Note: the PDK is modified. The flow below ran on IHP SG13G2 with a modified .lib file, in which the cells' delays, pin capacitances and power were randomly rescaled. The results are therefore not those of the original IHP SG13G2. The other PDK files (.lef, .gds, wire RC) are unchanged.

**src/rtl/usb_crc_pkg.sv**
```systemverilog
// Shared types and constants for the serial USB CRC stream block.
package usb_crc_pkg;

    typedef enum logic [1:0] {
        IDLE = 2'd0,
        DATA = 2'd1,
        CRC  = 2'd2
    } crc_state_t;

    localparam logic [4:0]  POLY5     = 5'h05;
    localparam logic [15:0] POLY16    = 16'h8005;
    localparam logic [4:0]  RESIDUE5  = 5'h0C;
    localparam logic [15:0] RESIDUE16 = 16'h800D;

endpackage

```
**src/rtl/crc_lfsr_step.sv**
```systemverilog
// One serial step of an MSB-first CRC LFSR; POLY excludes the implicit x^W term.
module crc_lfsr_step #(
    parameter int unsigned      CRC_W = 5,
    parameter logic [CRC_W-1:0] POLY  = 5'h05
) (
    input  logic [CRC_W-1:0] crc_i,
    input  logic             bit_i,
    output logic [CRC_W-1:0] crc_o
);

    logic fb_s;

    assign fb_s  = bit_i ^ crc_i[CRC_W-1];
    assign crc_o = {crc_i[CRC_W-2:0], 1'b0} ^ (fb_s ? POLY : '0);

endmodule

```
**src/rtl/usb_crc_stream.sv**
```systemverilog
// Serial USB CRC5/CRC16 generator between bit-stream encoder and bit stuffer.
// Define CRC_CHECK_EN to add the receive-side residue check (rx_mode, chk_valid, crc_ok).
module usb_crc_stream
    import usb_crc_pkg::*;
#(
    parameter int unsigned      CRC_W   = 5,
    parameter logic [CRC_W-1:0] POLY    = POLY5,
    parameter logic [CRC_W-1:0] RESIDUE = RESIDUE5
) (
    input  logic clk,
    input  logic rst_b,
    input  logic s_in,
    input  logic start,
    input  logic endr,
    input  logic pause,
`ifdef CRC_CHECK_EN
    input  logic rx_mode,
    output logic chk_valid,
    output logic crc_ok,
`endif
    output logic hold_up,
    output logic s_out,
    output logic start_b,
    output logic endr_b
);

    localparam int unsigned CNT_W = $clog2(CRC_W);

    crc_state_t       state_q, state_d;
    logic [CRC_W-1:0] crc_q, crc_d;
    logic [CNT_W-1:0] cnt_q, cnt_d;
    logic             s_out_q, s_out_d;
    logic             start_b_q, start_b_d;
    logic             endr_b_q, endr_b_d;
    logic [CRC_W-1:0] crc_base_s;
    logic [CRC_W-1:0] crc_step_s;
    logic             rx_now_s;

`ifdef CRC_CHECK_EN
    logic rx_q, rx_d;
    logic chk_valid_q, chk_valid_d;
    logic crc_ok_q, crc_ok_d;

    // rx_mode is only meaningful alongside start; mid-packet the latched mode applies.
    assign rx_now_s  = start ? rx_mode : rx_q;
    assign chk_valid = chk_valid_q;
    assign crc_ok    = crc_ok_q;
`else
    logic unused_residue_s;

    assign rx_now_s         = 1'b0;
    assign unused_residue_s = ^RESIDUE;
`endif

    // A start bit re-seeds the LFSR, discarding any CRC in progress.
    assign crc_base_s = start ? '1 : crc_q;

    crc_lfsr_step #(
        .CRC_W (CRC_W),
        .POLY  (POLY)
    ) u_step (
        .crc_i (crc_base_s),
        .bit_i (s_in),
        .crc_o (crc_step_s)
    );

    assign hold_up = (state_q == CRC);
    assign s_out   = s_out_q;
    assign start_b = start_b_q;
    assign endr_b  = endr_b_q;

    // Next-state and registered-output logic; pause freezes everything.
    always_comb begin
        state_d   = state_q;
        crc_d     = crc_q;
        cnt_d     = cnt_q;
        s_out_d   = s_out_q;
        start_b_d = start_b_q;
        endr_b_d  = endr_b_q;
`ifdef CRC_CHECK_EN
        rx_d        = rx_q;
        chk_valid_d = chk_valid_q;
        crc_ok_d    = crc_ok_q;
`endif
        if (!pause) begin
            s_out_d   = 1'b0;
            start_b_d = 1'b0;
            endr_b_d  = 1'b0;
`ifdef CRC_CHECK_EN
            chk_valid_d = 1'b0;
`endif
            case (state_q)
                IDLE, DATA: begin
                    if (start || (state_q == DATA)) begin
                        crc_d     = crc_step_s;
                        s_out_d   = s_in;
                        start_b_d = start;
                        state_d   = DATA;
`ifdef CRC_CHECK_EN
                        rx_d = rx_now_s;
`endif
                        if (endr) begin
                            if (rx_now_s) begin
                                state_d  = IDLE;
                                endr_b_d = 1'b1;
`ifdef CRC_CHECK_EN
                                chk_valid_d = 1'b1;
                                crc_ok_d    = (crc_step_s == RESIDUE);
`endif
                            end else begin
                                state_d = CRC;
                                cnt_d   = CNT_W'(CRC_W - 1);
                            end
                        end else begin
                            state_d = DATA;
                        end
                    end else begin
                        state_d = IDLE;
                    end
                end
                CRC: begin
                    // Emit the complemented CRC MSB-first while shifting it out.
                    s_out_d  = ~crc_q[CRC_W-1];
                    crc_d    = {crc_q[CRC_W-2:0], 1'b0};
                    endr_b_d = (cnt_q == '0);
                    if (cnt_q == '0) begin
                        state_d = IDLE;
                    end else begin
                        cnt_d = cnt_q - CNT_W'(1);
                    end
                end
                default: begin
                    state_d = IDLE;
                end
            endcase
        end else begin
            state_d = state_q;
        end
    end

    // State and output registers.
    always_ff @(posedge clk or negedge rst_b) begin
        if (!rst_b) begin
            state_q   <= IDLE;
            crc_q     <= '1;
            cnt_q     <= '0;
            s_out_q   <= 1'b0;
            start_b_q <= 1'b0;
            endr_b_q  <= 1'b0;
`ifdef CRC_CHECK_EN
            rx_q        <= 1'b0;
            chk_valid_q <= 1'b0;
            crc_ok_q    <= 1'b0;
`endif
        end else begin
            state_q   <= state_d;
            crc_q     <= crc_d;
            cnt_q     <= cnt_d;
            s_out_q   <= s_out_d;
            start_b_q <= start_b_d;
            endr_b_q  <= endr_b_d;
`ifdef CRC_CHECK_EN
            rx_q        <= rx_d;
            chk_valid_q <= chk_valid_d;
            crc_ok_q    <= crc_ok_d;
`endif
        end
    end

endmodule

```
**config.mk**
```make
export PLATFORM = ihp-sg13g2
export DESIGN_NAME = usb_crc_stream
export DESIGN_NICKNAME = d
export VERILOG_FILES = /design/src/rtl/usb_crc_pkg.sv /design/src/rtl/crc_lfsr_step.sv /design/src/rtl/usb_crc_stream.sv
export SDC_FILE = /design/constraint.sdc
export NUM_CORES = 1
export LEC_CHECK = 0
export ABC_AREA = 1
export BUFFER_PORTS_ARGS = -buffer_cell sg13g2_buf_2
export CAP_MARGIN = 0
export CORE_AREA = 20 20 83 86
export CTS_BUF_LIST = sg13g2_buf_16
export DETAILED_ROUTE_END_ITERATION = 7
export DIE_AREA = 0 0 103 106
export GPL_TIMING_DRIVEN = 0
export LIB_FILES = /design/modified/sg13g2_stdcell_typ_1p20V_25C.lib
export PLACE_DENSITY = 0.64
export SYNTH_ARGS = -nofsm -noshare
export SYNTH_HDL_FRONTEND = slang
export SYNTH_HIERARCHICAL = 1
export SYNTH_SLANG_ARGS = --single-unit
```
**constraint.sdc**
```tcl
create_clock -name clk -period 1.41 [get_ports clk]
set_clock_uncertainty 0.05 [all_clocks]
set_input_delay 0.141 -clock clk [delete_from_list [all_inputs] [get_ports clk]]
set_output_delay 0.141 -clock clk [all_outputs]
set_load 0.1 [all_outputs]
```
**ihp-sg13g2_excerpts/config.mk**
```make
# Excerpt of ihp-sg13g2/config.mk
# A value set with ?= is a default, which the design's own settings replace.
export DONT_USE_CELLS += \
sg13g2_lgcp_1 \
sg13g2_sighold \
sg13g2_slgcp_1 \
sg13g2_dfrbp_2
export IO_PLACER_V ?= Metal2
export IO_PLACER_H ?= Metal3
export CORE_MARGIN ?= 17.5
export PLACE_DENSITY ?= 0.65
export MIN_ROUTING_LAYER    ?= Metal2
export MAX_ROUTING_LAYER    ?= Metal5
```
**ihp-sg13g2_excerpts/tech.lef**
```lef
# Excerpt of ihp-sg13g2/lef/sg13g2_tech.lef
LAYER Metal2
  TYPE ROUTING ;
  DIRECTION VERTICAL ;
  PITCH 0.48 ;
  WIDTH 0.20 ;
END Metal2
LAYER Metal3
  TYPE ROUTING ;
  DIRECTION HORIZONTAL ;
  PITCH 0.42 ;
  WIDTH 0.20 ;
END Metal3
LAYER Metal4
  TYPE ROUTING ;
  DIRECTION VERTICAL ;
  PITCH 0.48 ;
  WIDTH 0.20 ;
END Metal4
LAYER Metal5
  TYPE ROUTING ;
  DIRECTION HORIZONTAL ;
  PITCH 0.42 ;
  WIDTH 0.20 ;
END Metal5
# Excerpt of ihp-sg13g2/lef/sg13g2_stdcell.lef
SITE CoreSite
  CLASS CORE ;
  SIZE 0.48 BY 3.78 ;
END CoreSite
```
**ihp-sg13g2_excerpts/setRC.tcl**
```tcl
# Excerpt of ihp-sg13g2/setRC.tcl
# kohm/um and pF/um, for estimates until the routed wires are extracted.
set_layer_rc -layer Metal2 -resistance 2.53519E-03 -capacitance 1.69121E-04
set_layer_rc -layer Metal3 -resistance 1.54329E-03 -capacitance 1.82832E-04
set_layer_rc -layer Metal4 -resistance 6.31424E-04 -capacitance 1.66454E-04
set_layer_rc -layer Metal5 -resistance 6.84051E-04 -capacitance 8.57431E-05
set_wire_rc -signal -resistance 2.07259E-03 -capacitance 1.73072E-04
set_wire_rc -clock -resistance 2.48603E-03 -capacitance 1.44812E-04
```
**ihp-sg13g2_excerpts/modified/cells.lib**
```liberty
/* modified .lib (not the original values) */
/* An excerpt, not the whole library; the values are the modified ones that the flow read. Cells:
   for some kinds of gate, the type with the most instances after synthesis (run 1). Some cells of
   the worst setup path after synthesis (run 1) are included. Delay tables are given for some arcs
   of that path, cut to the rows and columns near its slews and loads. Of an arc's conditions, only
   those that set its delay on the path are kept. The other tables are samples, cut to their first
   index points. Everything else is left out. */
/* /design/modified/sg13g2_stdcell_typ_1p20V_25C.lib (modified) */
library (sg13g2_stdcell_typ_1p20V_25C) {
  delay_model : table_lookup;
  capacitive_load_unit (1,pf);
  leakage_power_unit : "1pW";
  time_unit : "1ns";
  voltage_unit : "1V";
  input_threshold_pct_fall : 50;
  input_threshold_pct_rise : 50;
  nom_voltage : 1.2;
  output_threshold_pct_fall : 50;
  output_threshold_pct_rise : 50;
  slew_lower_threshold_pct_fall : 20;
  slew_lower_threshold_pct_rise : 20;
  slew_upper_threshold_pct_fall : 80;
  slew_upper_threshold_pct_rise : 80;
  power_lut_template (POWER_7x7ds1) {
    variable_1 : input_transition_time;
    variable_2 : total_output_net_capacitance;
  }
  lu_table_template (TIMING_DELAY_7x7ds1) {
    variable_1 : input_net_transition;
    variable_2 : total_output_net_capacitance;
  }
  power_lut_template (passive_POWER_7x1ds1) {
    variable_1 : input_transition_time;
  }
  cell (sg13g2_a21o_1) {
    area : 12.7008;
    pin (X) {
      direction : "output";
      function : "((A1*A2)+B1)";
      timing () {
        related_pin : "A2";
        timing_sense : positive_unate;
        timing_type : combinational;
        when : "!B1";
        cell_rise (TIMING_DELAY_7x7ds1) {
          index_1 ("0.3294, 0.6408, 1.263");
          index_2 ("0.001, 0.0234, 0.039");
          values ( \
            "0.237764, 0.336285, 0.394764", \
            "0.30866, 0.414022, 0.472928", \
            "0.404656, 0.525079, 0.584304" \
          );
        }
      }
    }
    pin (A1) {
      direction : "input";
      capacitance : 0.00201101;
    }
    pin (A2) {
      direction : "input";
      capacitance : 0.00207743;
    }
    pin (B1) {
      direction : "input";
      capacitance : 0.00194741;
    }
  }
  cell (sg13g2_a21oi_1) {
    area : 9.072;
    cell_leakage_power : 144.241;
    pin (Y) {
      direction : "output";
      function : "!((A1*A2)+B1)";
    }
    pin (A1) {
      direction : "input";
      capacitance : 0.0022303;
    }
    pin (A2) {
      direction : "input";
      capacitance : 0.00225662;
    }
    pin (B1) {
      direction : "input";
      capacitance : 0.00212993;
    }
  }
  cell (sg13g2_buf_1) {
    area : 7.2576;
    cell_leakage_power : 173.198;
    pin (X) {
      direction : "output";
      function : "A";
      timing () {
        related_pin : "A";
        timing_sense : positive_unate;
        timing_type : combinational;
        cell_rise (TIMING_DELAY_7x7ds1) {
          index_1 ("0.0186, 0.0966, 0.174");
          index_2 ("0.001, 0.0234, 0.039");
          values ( \
            "0.05318, 0.123387, 0.170013", \
            "0.0887825, 0.159674, 0.206376", \
            "0.111053, 0.182734, 0.229347" \
          );
        }
      }
    }
    pin (A) {
      direction : "input";
      capacitance : 0.00185598;
    }
  }
  cell (sg13g2_dfrbpq_1) {
    area : 48.9888;
    cell_leakage_power : 709.617;
    pin (Q) {
      direction : "output";
      function : "IQ";
      timing () {
        related_pin : "CLK";
        timing_sense : non_unate;
        timing_type : rising_edge;
        cell_rise (TIMING_DELAY_7x7ds1) {
          index_1 ("0.0186, 0.0966");
          index_2 ("0.039, 0.0648, 0.108");
          values ( \
            "0.426444, 0.542155, 0.734617", \
            "0.488046, 0.60318, 0.79577" \
          );
        }
      }
    }
    pin (CLK) {
      direction : "input";
      capacitance : 0.00229883;
      internal_power () {
        rise_power (passive_POWER_7x1ds1) {
          index_1 ("0.0186, 0.0966");
          values ( \
            "0.00773276, 0.00746235" \
          );
        }
      }
    }
    pin (D) {
      direction : "input";
      capacitance : 0.00117828;
    }
    pin (RESET_B) {
      direction : "input";
      capacitance : 0.00422193;
    }
    ff (IQ,IQN) {
      clear : "RESET_B'";
      clocked_on : "CLK";
      next_state : "D";
    }
  }
  cell (sg13g2_inv_1) {
    area : 5.4432;
    cell_leakage_power : 49.1425;
    pin (Y) {
      direction : "output";
      function : "!(A)";
      timing () {
        related_pin : "A";
        timing_sense : negative_unate;
        timing_type : combinational;
        cell_rise (TIMING_DELAY_7x7ds1) {
          index_1 ("0.0186, 0.0966");
          index_2 ("0.001, 0.0234");
          values ( \
            "0.0263228, 0.108668", \
            "0.0509868, 0.163045" \
          );
        }
      }
    }
    pin (A) {
      direction : "input";
      capacitance : 0.00240866;
    }
  }
  cell (sg13g2_nand2_1) {
    area : 7.2576;
    cell_leakage_power : 68.2463;
    pin (Y) {
      direction : "output";
      function : "!(A*B)";
      timing () {
        related_pin : "A";
        timing_sense : negative_unate;
        timing_type : combinational;
        cell_rise (TIMING_DELAY_7x7ds1) {
          index_1 ("0.0186, 0.0966");
          index_2 ("0.001, 0.0234, 0.039");
          values ( \
            "0.0270344, 0.103364, 0.154814", \
            "0.0520097, 0.15412, 0.207406" \
          );
        }
      }
      internal_power () {
        related_pin : "B";
        rise_power (POWER_7x7ds1) {
          index_1 ("0.0186, 0.0966");
          index_2 ("0.001, 0.0234, 0.039");
          values ( \
            "0.00109335, 0.00117604, 0.00116221", \
            "0.00100784, 0.00109974, 0.00110265" \
          );
        }
      }
    }
    pin (A) {
      direction : "input";
      capacitance : 0.00256848;
    }
    pin (B) {
      direction : "input";
      capacitance : 0.00265053;
    }
  }
  cell (sg13g2_nor2_1) {
    area : 7.2576;
    cell_leakage_power : 86.2404;
    pin (Y) {
      direction : "output";
      function : "!(A+B)";
      timing () {
        related_pin : "A";
        timing_sense : negative_unate;
        timing_type : combinational;
        cell_rise (TIMING_DELAY_7x7ds1) {
          index_1 ("0.0186, 0.0966, 0.174");
          index_2 ("0.001, 0.0234, 0.039");
          values ( \
            "0.049079, 0.202313, 0.307354", \
            "0.0767644, 0.238727, 0.344122", \
            "0.0918076, 0.270499, 0.377238" \
          );
        }
      }
      internal_power () {
        related_pin : "B";
        rise_power (POWER_7x7ds1) {
          index_1 ("0.0186, 0.0966");
          index_2 ("0.001, 0.0234, 0.039");
          values ( \
            "0.00113793, 0.00135076, 0.00135204", \
            "0.00109543, 0.00122173, 0.00123982" \
          );
        }
      }
    }
    pin (A) {
      direction : "input";
      capacitance : 0.00273661;
    }
    pin (B) {
      direction : "input";
      capacitance : 0.00262715;
    }
  }
  cell (sg13g2_o21ai_1) {
    area : 9.072;
    cell_leakage_power : 124.107;
    pin (Y) {
      direction : "output";
      function : "!((A1+A2)*B1)";
      timing () {
        related_pin : "A1";
        timing_sense : negative_unate;
        timing_type : combinational;
        cell_rise (TIMING_DELAY_7x7ds1) {
          index_1 ("0.0186, 0.0966");
          index_2 ("0.001, 0.0234, 0.039");
          values ( \
            "0.0775361, 0.259407, 0.383941", \
            "0.110604, 0.296997, 0.42186" \
          );
        }
      }
    }
    pin (A1) {
      direction : "input";
      capacitance : 0.00340527;
    }
    pin (A2) {
      direction : "input";
      capacitance : 0.00337401;
    }
    pin (B1) {
      direction : "input";
      capacitance : 0.00324173;
    }
  }
}
```
The following results are with the modified .lib, not the original.
The excerpt's cells in the synthesized netlist (run 1)
cells by type
  library cell      number  area (um2)
  nand2_1           30      217.7
  dfrbpq_1          13      636.9
  inv_1             11      59.9
  nor2_1            9       65.3
  a21oi_1           7       63.5
  o21ai_1           6       54.4
  buf_1             5       36.3
  a21o_1            1       12.7
  other types (14)  21      215.9
  total             103     1362.6

Worst setup path after synthesis (run 1), arc by arc
Ideal clock, no wire load.

start of the path
  kind = flip-flop to flip-flop
  clock arrival at the launching flip-flop = 0.0000 ns

arc by arc
  library cell  pins    edge in and out  slew at the input (ns)  output load (pF)  cell delay (ns)  arrival at the output (ns)
  dfrbpq_1      CLK->Q  rise->rise       0.0000                  0.1021            0.6938           0.6938
  a21o_1        A2->X   rise->rise       0.6740                  0.0012            0.3146           1.0084

end of the path
  arrival = 1.0084 ns
  data required time = 1.1590 ns
  slack = 0.1506 ns

The following results are with the modified .lib, not the original.
==> key figures, run 1 <==
Routing
  • Routed WL: about 2200 µm
  • Metal4 wire len: between 15 and 20 µm
  • Vias per cell: 5.38
  • Drt wl/cell: 18.1 µm
  • Vias: 640
  • DRT antenna net count: 0
  • DR WL Metal3: approximately 1000 µm
  • Drt pass-1 iters: 4
  • DRC Markers: 0
  • Metal2 WL: 1100 µm
  • DR iter-0 viols: 16

Final layout
  • Commonest non-fill, non-tap cell in the layout: nand2_1
  • Storage cell area: 637 µm²
  • Post-route cell area: 1610 µm²
  • Antenna Cells: 0
  • Fin util: 42.6%
  • P&R area growth vs syn: 18.1%
  • Most frequent cells in the layout: nand2_1 (30), dfrbpq_1 (13), inv_1 (12)
  • Multi-input gate area: 595 µm²
  • Fraction of layout cells with a size suffix above 1: between 20% and 30%
  • Final non-filler cell total: approximately 120
  • Final-stage net count: around 130
  • Fillcell total: 238

STA
  • Pins over their fanout limit: 0
  • Final Cycle Share: 90.3%
  • Final setup fails: 0
  • Worst slew pin tran: 0.230 ns
  • Fmax: 785 MHz
  • Setup TNS Final: 0 ns
  • Final Max Tran Viols: 0
  • RSZ-0062 raised after global routing: false
  • Slew margin rel.: 90.8%
  • Final hold viol count: 0
  • Crit path time final: 1.27 ns

CTS
  • Clock buffers created by TritonCTS: 3
  • Clock transition at the registers of the reported paths: 0.02 ns
  • Gates resized, CTS repair: 0
  • Root Driver: buf_16
  • Maximum root-to-sink buffer count: 2
  • Sink Count: 13
  • Post-CTS setup buffers: 0
  • Hold_buf cts: 0
  • Clock Latency Late Sink: 0.13 ns
  • TritonCTS clock tree: built
  • H-tree levels: 1

Global routing
  • Tot GR Track Use: 3.18%
  • Metal3 Track Usage GR: under 10%
  • First-pass GRT wire length: 3680 µm
  • Antenna violations before repair: 0
  • Total gr overflow: 0
  • Global routing usage on Metal2: 7.54%
  • Grt peak-use layer: Metal2
  • Metal4 usage: 0%
  • Vias in the first global route: 651
  • Largest net degree at the start of global routing: 9

Placed design
  • I/O Buffers: 8
  • Post-DP HPWL: roughly 1700 µm
  • DP Area: roughly 1500 µm²
  • Dpl cells: around 120
  • Final GP Congestion: 0.474

Synthesis
  • Synth area leader: dfrbpq_1
  • Avg Cell Area, Syn: between 10 and 15 µm²
  • Syn. warnings: 4
  • Gate Count Post-Synth: a little over 100
  • Most area-consuming cells after synthesis: dfrbpq_1 (47%), nand2_1 (16%), nor2_1 (4.8%)
  • Yosys top cell area share: a little under half
  • Ys flop type: dfrbpq_1
  • Syn nets: 109
  • Post-synthesis cell area: 1360 µm²
  • Yosys cell types: 22
  • #FFs+latches synth: 13
  • Seq/Total Area, Yosys: a little under half

Die
  • Die ar.: 10900 µm²
  • Placeable Area: approximately 3800 µm²
  • Top Ports: 10
  • Row count: 16
  • Die Y: 106 µm
  • N_taps: 0
  • Starting density of the core: 36.1%
  • Die width: 103 µm

Critical path
  • Critical Path End Type: flip-flop
  • Top delay family on crit path: simple AND/OR/NAND/NOR gates
  • Buf/Inv on CP: 2
  • Worst setup path category: reg -> reg
  • Worst Reg-to-Reg Cells: 7
  • CP Max Fanout: 8
  • Slowest cell delay on critical path: roughly 0.3 ns
  • FF-to-FF End: crc_q[2]
  • Worst path slowest cell: dfrbpq_1
  • Crit path to: crc_q[2]
  • Worst Path Required: around 1.3 ns
  • CP Launch Type: flip-flop
  • Reg2reg start: state_q[0]
  • FF-to-FF setup slack: 0.14 ns
  • Critical Path Start: state_q[0]
  • Most frequent CP cell: nor2_2
  • CP arrival: 1.13 ns
  • Crit path cell chain: nand2b_2 -> inv_4 -> nor2_2 -> nor2_2 -> buf_2 -> nand2_1 -> o21ai_1
  • WP depth: 7

Power and ir drop
  • VDD IR max: 0.00655 V
  • Leak: between 150 and 200 nW
  • Pwr Total: 0.00113 W
  • Pwr Density: 703 nW/µm²

Run
  • Max cap viols: 0

Status
  • Run status: completed

Worst hold path
  • Worst min path class: in -> reg
[power breakdown]
part           internal, W  switching, W  total, W
Sequential        0.000477     0.0000512  0.000528
Clock             0.000157     0.0000921  0.000249
Combinational    0.0000938      0.000260  0.000354
Total             0.000728      0.000404   0.00113
[worst min-delay path by stage]
stage	endpoint	startpoint	cells past startpoint
after CTS	state_q[1]	endr	3
final	state_q[1]	endr	3
after detailed placement	state_q[1]	endr	3
after global routing	state_q[0]	endr	3
after global placement	state_q[0]	endr	3
after floorplan	s_out	s_in	2
[registers in the layout (all words and copies together) (netlist names)]
register,flops
cnt_q,3
crc_q,5
endr_b,1
s_out,1
start_b,1
state_q,2
[logic make-up (layout without fill, tap and decap cells)]
group                  Yosys count  in the layout  synth area share (%)
and+or+nand+nor                 54             54                  32.2
buffers and inverters           20             36                  9.59
DFF                             13             13                  46.7
AOI/OAI and AO/OA               16             16                  11.4
[worst reg2reg max path, delay by kind of cell, from the launching register on]
family                 cells  stage delay [ns]
AO/OA/AOI/OAI              1             0.07
flip-flops                 1             0.30
AND/OR/NAND/NOR            4             0.41
buffers and inverters      2             0.23
[stage by stage]
step	hold WS [ns]	worst slack (ns)
after floorplan	0.242	0.151
after global placement	0.347	0.129
after detailed placement	0.344	0.113
after CTS	0.204	0.0707
after global routing	0.231	0.00290
final	0.214	0.136
[synth_stat cells (2+ instances only)]
cell type / instances
nor2_2: 2
buf_1: 5
inv_1: 11
nand2_2: 2
dfrbpq_1: 13
nor2_1: 9
nand2b_1: 2
nand3_1: 4
inv_2: 2
nand2_1: 30
o21ai_1: 6
a21oi_1: 7
[routing by layer]
metal,share of wire [%],up-vias
Metal1,-,359
Metal2,51,277
Metal3,48,4
Metal4,0.88,0
Metal5,0,-
[area by class of cell]
cell class / instances / area share, %
clock buffers: 3 / 8.46
inverters: 14 / 5.30
flip-flops and latches: 13 / 39.6
plain buffers: 6 / 2.82
repair buffers: 12 / 6.54
multi-input cells: 70 / 37.0
clock inverters: 1 / 0.338
(Power assumes the default switching activity.)
==> run 2: changes to the inputs <==
Settings changed: CTS_CLUSTER_SIZE from default to 8, PLACE_DENSITY 0.64 to 0.6, SYNTH_HIERARCHICAL 1 to default.
The following results are with the modified .lib, not the original.
==> key figures, run 2 <==
Status
  • Run status: completed (unchanged)

Final layout
  • Final non-filler cell total: 107 (was 119)
  • Antenna Cells: 0 (unchanged)
  • Largest registers: crc_q (5), cnt_q (3), state_q (2) (unchanged)
  • Final-stage net count: 114 (was 126)
  • P&R area growth vs syn: 25.7% (was 18.1%)
  • Max FFs per register: 5 (unchanged)
  • Fillcell total: 237 (was 238)
  • Commonest non-fill, non-tap cell in the layout: nand2_1 (unchanged)
  • Fin util: 40.7% (was 42.6%)
  • Most frequent cells in the layout: nand2_1 (19), nand3_1 (14), dfrbpq_1 (12) (was nand2_1 (30), dfrbpq_1 (13), inv_1 (12))
  • Fraction of layout cells with a size suffix above 1: 19.6% (was 20.2%)
  • Top reg by flops: crc_q (unchanged)

Critical path
  • Worst setup path category: reg -> reg (unchanged)
  • CP Launch Type: flip-flop (unchanged)
  • Reg2reg start: state_q[1] (was state_q[0])
  • FF-to-FF setup slack: 0.12 ns (was 0.14 ns)
  • Critical Path End Type: flip-flop (unchanged)
  • Worst Reg-to-Reg Cells: 8 (was 7)
  • CP arrival: 1.18 ns (was 1.13 ns)
  • Critical Path Start: state_q[1] (was state_q[0])
  • CP Max Fanout: 8 (unchanged)
  • Worst Path Required: 1.29 ns (was 1.26 ns)
  • FF-to-FF End: cnt_q[0] (was crc_q[2])

CTS
  • Hold_buf cts: 0 (unchanged)
  • H-tree levels: 1 (unchanged)
  • Root Driver: buf_16 (unchanged)
  • Clock transition at the registers of the reported paths: 0.02 ns (about the same)
  • Sink Count: 13 (unchanged)
  • TritonCTS clock tree: built (unchanged)
  • Maximum root-to-sink buffer count: 2 (unchanged)
  • Clock Latency Late Sink: 0.13 ns (about the same)
  • Clock buffers created by TritonCTS: 3 (unchanged)

Power and ir drop
  • Int Pwr: 0.000766 W (was 0.000728 W)
  • Pwr Density: 833 nW/µm² (was 703 nW/µm²)
  • Leak: 205 nW (was 196 nW)
  • VDD IR max: 0.00362 V (was 0.00655 V)
  • Clock Power Share: 19.1% (was 22.0%)
  • Comb power frac: 36.8% (was 31.3%)
  • Sequential power share: 44.1% (was 46.7%)
  • Switching share of power: 40.1% (was 35.7%)
  • Pwr Total: 0.00128 W (was 0.00113 W)
  • Switching power total: 0.000513 W (was 0.000404 W)

Synthesis
  • Yosys cell types: 17 (was 22)
  • Syn nets: 89 (was 109)
  • Avg Cell Area, Syn: 14.7 µm² (was 13.2 µm²)
  • Most area-consuming cells after synthesis: dfrbpq_1 (52%), nand2_1 (11%), nand3_1 (10%) (was dfrbpq_1 (47%), nand2_1 (16%), nor2_1 (4.8%))
  • Ranking of synthesized cells by instance count: nand2_1 (19), nand3_1 (14), dfrbpq_1 (13), inv_1 (7) (was nand2_1 (30), dfrbpq_1 (13), inv_1 (11), nor2_1 (9), a21oi_1 (7))
  • #FFs+latches synth: 13 (unchanged)
  • Ys flop type: dfrbpq_1 (unchanged)
  • Yosys top cell area share: 52.1% (was 46.7%)
  • Syn. warnings: 1 (was 4)
  • Top-count cell post-synth: nand2_1 (unchanged)
  • Post-synthesis cell area: 1220 µm² (was 1360 µm²)
  • Seq/Total Area, Yosys: 52.1% (was 46.7%)
  • Synth area leader: dfrbpq_1 (unchanged)
  • Gate Count Post-Synth: 83 (was 103)

Global routing
  • First-pass GRT wire length: 3090 µm (was 3680 µm)
  • Vias in the first global route: 556 (was 651)
  • Antenna violations before repair: 0 (unchanged)
  • Largest net degree at the start of global routing: 9 (unchanged)
  • Total gr overflow: 0 (unchanged)
  • Tot GR Track Use: 2.66% (was 3.18%)

Routing
  • Drt wl/cell: 19.8 µm (was 18.1 µm)
  • Routed WL: 2120 µm (was 2160 µm)
  • DR iter-0 viols: 33 (was 16)
  • Drt pass-1 iters: 4 (unchanged)
  • DRC Markers: 0 (unchanged)
  • Vias per cell: 5.49 (was 5.38)
  • DRT antenna net count: 0 (unchanged)
  • Vias: 587 (was 640)

Worst hold path
  • Hold_sp: pause (was endr)
  • Cells on Worst Hold Path: 2 (was 3)
  • Hold endpoint: s_out (was state_q[1])
  • Worst min path class: in -> reg (unchanged)

STA
  • Final setup fails: 0 (unchanged)
  • Setup TNS Final: 0 ns (unchanged)
  • Pins over their fanout limit: 0 (unchanged)
  • Slew margin rel.: 90.9% (was 90.8%)
  • Fmax: 774 MHz (was 785 MHz)
  • Worst slew pin tran: 0.229 ns (was 0.230 ns)
  • Final Max Tran Viols: 0 (unchanged)
  • Crit path time final: 1.29 ns (was 1.27 ns)
  • RSZ-0062 raised after global routing: false (unchanged)
  • Final Cycle Share: 91.7% (was 90.3%)
  • Hold slack: 0.189 ns (was 0.214 ns)
  • Final hold viol count: 0 (unchanged)

Run
  • Max cap viols: 0 (unchanged)

Die
  • Placeable Area: 3770 µm² (unchanged)
  • Starting density of the core: 32.4% (was 36.1%)
  • Die Y: 106 µm (unchanged)
  • Die ar.: 10900 µm² (unchanged)
  • Row count: 16 (unchanged)
  • N_taps: 0 (unchanged)
  • Top Ports: 10 (unchanged)
  • Die width: 103 µm (unchanged)

Placed design
  • Dpl cells: 95 (was 115)
  • I/O Buffers: 9 (was 8)
  • Post-DP HPWL: 1610 µm (was 1680 µm)
  • Final GP Congestion: 0.474 (about the same)
[run 2: cell count changes after synthesis, moves of 3 or more]
cell,change
nand3_1,+10
nand2_1,-11
inv_1,-4
a21oi_1,-3
nor2_1,-3
buf_1,-5
[run 2: cells by family (layout without fill, tap and decap cells)]
logic type	count (synthesis)	count (layout)	share of synthesized area, %
muxes	1	1	1.48
AOI/OAI and AO/OA	12	12	9.19
xor gates and xnor gates	1	1	1.19
buffers and inverters	10	34	5.19
DFF	13	13	52.1
and+or+nand+nor	46	46	30.9
[run 2: cell type report]
class	instances	area (µm²)	share of cell area [%]
multi-input cells	60	523	34.0
inverters	10	63.5	4.13
clock inverters	1	5.44	0.354
flip-flops and latches	13	639	41.6
repair buffers	20	171	11.1
clock buffers	3	136	8.85
[run 2: worst max-delay path, cell delays in order (launching register included)]
cell      delay [ns]
dfrbpq_2        0.34
inv_4           0.06
nor2_2          0.11
o21ai_1         0.14
nand2_2         0.09
buf_4           0.13
nand2_2         0.07
nand2_1         0.05
nand2_1         0.06
[run 2: metrics by stage]
stage / cell area (µm²) / setup slack [ns]
6_report: 1540 / 0.117
3_3_place_gp: 1310 / -0.00134
4_1_cts: 1480 / 0.0514
3_5_place_dp: 1330 / -0.0532
5_1_grt: 1540 / 0.00970
2_1_floorplan: 1220 / -0.208
[run 2: per-layer routing]
layer   track usage (%)  wire (µm)
Metal2             6.30       1180
Metal3             4.58        913
Metal5                0          0
Metal4                0         26
[run 2: power by group through the flow]
stage                     combinational [W]  sequential, W  clock, W
after global placement             0.000432       0.000562         0
after CTS                          0.000452       0.000563  0.000250
after floorplan                    0.000257       0.000645         0
after global routing               0.000526       0.000575  0.000262
final                              0.000471       0.000564  0.000245
after detailed placement           0.000441       0.000567         0
[run 2: timing repair]
| action | CTS | global route |
|---|---|---|
| setup buffers | 1 | 7 |
| resized for setup | 1 | 1 |
| endpoints found under the setup margin | 8 | 7 |
| pin swaps | 1 | 2 |
[run 2: worst max-delay path by stage]
stage | end | slack, ns | depth (start not counted)
after CTS | cnt_q[0] | 0.05 | 8
final | cnt_q[0] | 0.12 | 8
after detailed placement | cnt_q[0] | -0.05 | 8
after global placement | cnt_q[0] | -0.001 | 7
after floorplan | cnt_q[0] | -0.21 | 7
after global routing | cnt_q[2] | 0.01 | 7
==> run 3: changes to the inputs <==
Clock period 1.41 ns to 1.6 ns, I/O delays scaled along.
The following results are with the modified .lib, not the original.
==> key figures, run 3 (same netlist as run 2, synthesis figures left out) <==
Status
  • Run status: completed (unchanged)

Routing
  • Drt wl/cell: 20.9 µm (was 19.8 µm)
  • Vias: 580 (was 587)
  • DR iter-0 viols: 43 (was 33)
  • Vias per cell: 5.69 (was 5.49)
  • Drt pass-1 iters: 4 (unchanged)
  • DRC Markers: 0 (unchanged)
  • DR WL Metal3: 882 µm (was 913 µm)
  • Metal2 WL: 1240 µm (was 1180 µm)
  • Routed WL: 2130 µm (was 2120 µm)
  • Metal4 wire len: 10 µm (was 26 µm)
  • DRT antenna net count: 0 (unchanged)

Power and ir drop
  • Clock Power Share: 19.6% (was 19.1%)
  • Switching share of power: 40.1% (about the same)
  • Pwr Total: 0.00111 W (was 0.00128 W)
  • Pwr Density: 745 nW/µm² (was 833 nW/µm²)
  • Int Pwr: 0.000666 W (was 0.000766 W)
  • Sequential power share: 44.7% (was 44.1%)
  • VDD IR max: 0.00460 V (was 0.00362 V)
  • Leak: 207 nW (was 205 nW)
  • Switching power total: 0.000445 W (was 0.000513 W)
  • Comb power frac: 35.7% (was 36.8%)

Global routing
  • Tot GR Track Use: 3.02% (was 2.66%)
  • First-pass GRT wire length: 3480 µm (was 3090 µm)
  • Largest net degree at the start of global routing: 9 (unchanged)
  • Antenna violations before repair: 0 (unchanged)
  • Vias in the first global route: 597 (was 556)
  • Total gr overflow: 0 (unchanged)

CTS
  • Clock buffers created by TritonCTS: 3 (unchanged)
  • Maximum root-to-sink buffer count: 2 (unchanged)
  • Hold_buf cts: 0 (unchanged)
  • Root Driver: buf_16 (unchanged)
  • H-tree levels: 1 (unchanged)
  • Clock transition at the registers of the reported paths: 0.02 ns (about the same)
  • TritonCTS clock tree: built (unchanged)
  • Sink Count: 13 (unchanged)
  • Clock Latency Late Sink: 0.13 ns (about the same)

Final layout
  • Antenna Cells: 0 (unchanged)
  • Fillcell total: 240 (was 237)
  • Final non-filler cell total: 102 (was 107)
  • Storage cell area: 639 µm² (unchanged)
  • Largest registers: crc_q (5), cnt_q (3), state_q (2) (unchanged)
  • Top reg by flops: crc_q (unchanged)
  • Commonest non-fill, non-tap cell in the layout: nand2_1 (unchanged)
  • P&R area growth vs syn: 22.0% (was 25.7%)
  • Max FFs per register: 5 (unchanged)
  • Final-stage net count: 109 (was 114)
  • Most frequent cells in the layout: nand2_1 (19), nand3_1 (14), dfrbpq_1 (12) (unchanged)
  • Fraction of layout cells with a size suffix above 1: 18.6% (was 19.6%)
  • Multi-input gate area: 523 µm² (unchanged)

Critical path
  • Reg2reg start: state_q[1] (unchanged)
  • Critical Path End Type: flip-flop (unchanged)
  • Worst Path Required: 1.49 ns (was 1.29 ns)
  • Critical Path Start: state_q[1] (unchanged)
  • CP Launch Type: flip-flop (unchanged)
  • Worst path slowest cell: dfrbpq_2 (unchanged)
  • Slowest cell delay on critical path: 0.33 ns (was 0.34 ns)
  • CP arrival: 1.31 ns (was 1.18 ns)
  • Worst setup path category: reg -> reg (unchanged)
  • CP Max Fanout: 8 (unchanged)
  • Crit path cell chain: inv_4 -> nor2_2 -> o21ai_1 -> nand2_2 -> buf_1 -> nand2_2 -> nand2_1 -> nand2_1 (was inv_4 -> nor2_2 -> o21ai_1 -> nand2_2 -> buf_4 -> nand2_2 -> nand2_1 -> nand2_1)

Worst hold path
  • Hold_sp: pause (unchanged)
  • Worst min path class: in -> reg (unchanged)

Placed design
  • Post-DP HPWL: 1690 µm (was 1610 µm)
  • Dpl cells: 95 (unchanged)
  • Final GP Congestion: 0.474 (about the same)
  • Dpl ws: 0.121 ns (was -0.0532 ns)
  • I/O Buffers: 9 (unchanged)

STA
  • Final Cycle Share: 88.7% (was 91.7%)
  • Slew margin rel.: 88.7% (was 90.9%)
  • Setup TNS Final: 0 ns (unchanged)
  • Final hold viol count: 0 (unchanged)
  • Hold slack: 0.213 ns (was 0.189 ns)
  • RSZ-0062 raised after global routing: false (unchanged)
  • Fin worst setup slack: 0.181 ns (was 0.117 ns)
  • Fmax: 705 MHz (was 774 MHz)
  • Pins over their fanout limit: 0 (unchanged)
  • Crit path time final: 1.42 ns (was 1.29 ns)
  • Worst slew pin tran: 0.284 ns (was 0.229 ns)
  • Final Max Tran Viols: 0 (unchanged)
  • Final setup fails: 0 (unchanged)

Die
  • Die Y: 106 µm (unchanged)
  • Top Ports: 10 (unchanged)
  • Die width: 103 µm (unchanged)
  • N_taps: 0 (unchanged)
  • Row count: 16 (unchanged)
  • Placeable Area: 3770 µm² (unchanged)
  • Die ar.: 10900 µm² (unchanged)
  • Starting density of the core: 32.4% (unchanged)

Run
  • Max cap viols: 0 (unchanged)
==> run 3: path summary, 6_finish.rpt <==
kind | to | slack [ns] | depth (start not counted)
max in group asynchronous | crc_q[1] | 0.98 | 2
worst max-delay path | cnt_q[1] | 0.18 | 8
worst min-delay path | s_out | 0.21 | 2
worst min register to register | crc_q[1] | 0.39 | 2
worst max register to register | cnt_q[1] | 0.18 | 8
min in group asynchronous | state_q[0] | 0.41 | 2
==> run 3: metal layers <==
| layer | GRT usage, % | part of all wire (%) | vias to the layer above |
|---|---|---|---|
| Metal5 | 0 | 0 | - |
| Metal4 | 0 | 0.47 | 0 |
| Metal3 | 4.84 | 41 | 4 |
| Metal2 | 7.63 | 58 | 253 |
| Metal1 | - | - | 323 |
==> run 3: layout make-up <==
class                   instances  area share, %
multi-input cells              60           35.0
clock buffers                   3           9.12
repair buffers                 15           8.39
clock inverters                 1          0.365
flip-flops and latches         13           42.8
inverters                      10           4.26
==> run 3: critical path: cells and delay by family (launching register included) <==
family,cells,cell delay (ns)
and+or+nand+nor,5,0.43
DFF,1,0.33
buffers and inverters,2,0.25
AOI/OAI and AO/OA,1,0.17
==> run 3: metrics by stage <==
stage	util (%)	instance area (µm²)
after floorplan	-	1220
after global placement	34.6	1310
after detailed placement	35.2	1330
after CTS	38.9	1470
after global routing	39.5	1490
final	39.5	1490
==> run 3: timing repair <==
action / 4_1_cts / 5_1_grt
endpoints found under the setup margin: 0 / 2
setup buffers: 0 / 3
gates resized for setup: 0 / 0
==> run 3: power by group through the flow <==
stage               Combinational (W)  Sequential, W  Clock, W
floorplan                    0.000227       0.000568         0
global route                 0.000448       0.000507  0.000239
CTS                          0.000394       0.000498  0.000227
detailed placement           0.000390       0.000502         0
finish                       0.000396       0.000497  0.000218
global placement             0.000382       0.000494         0
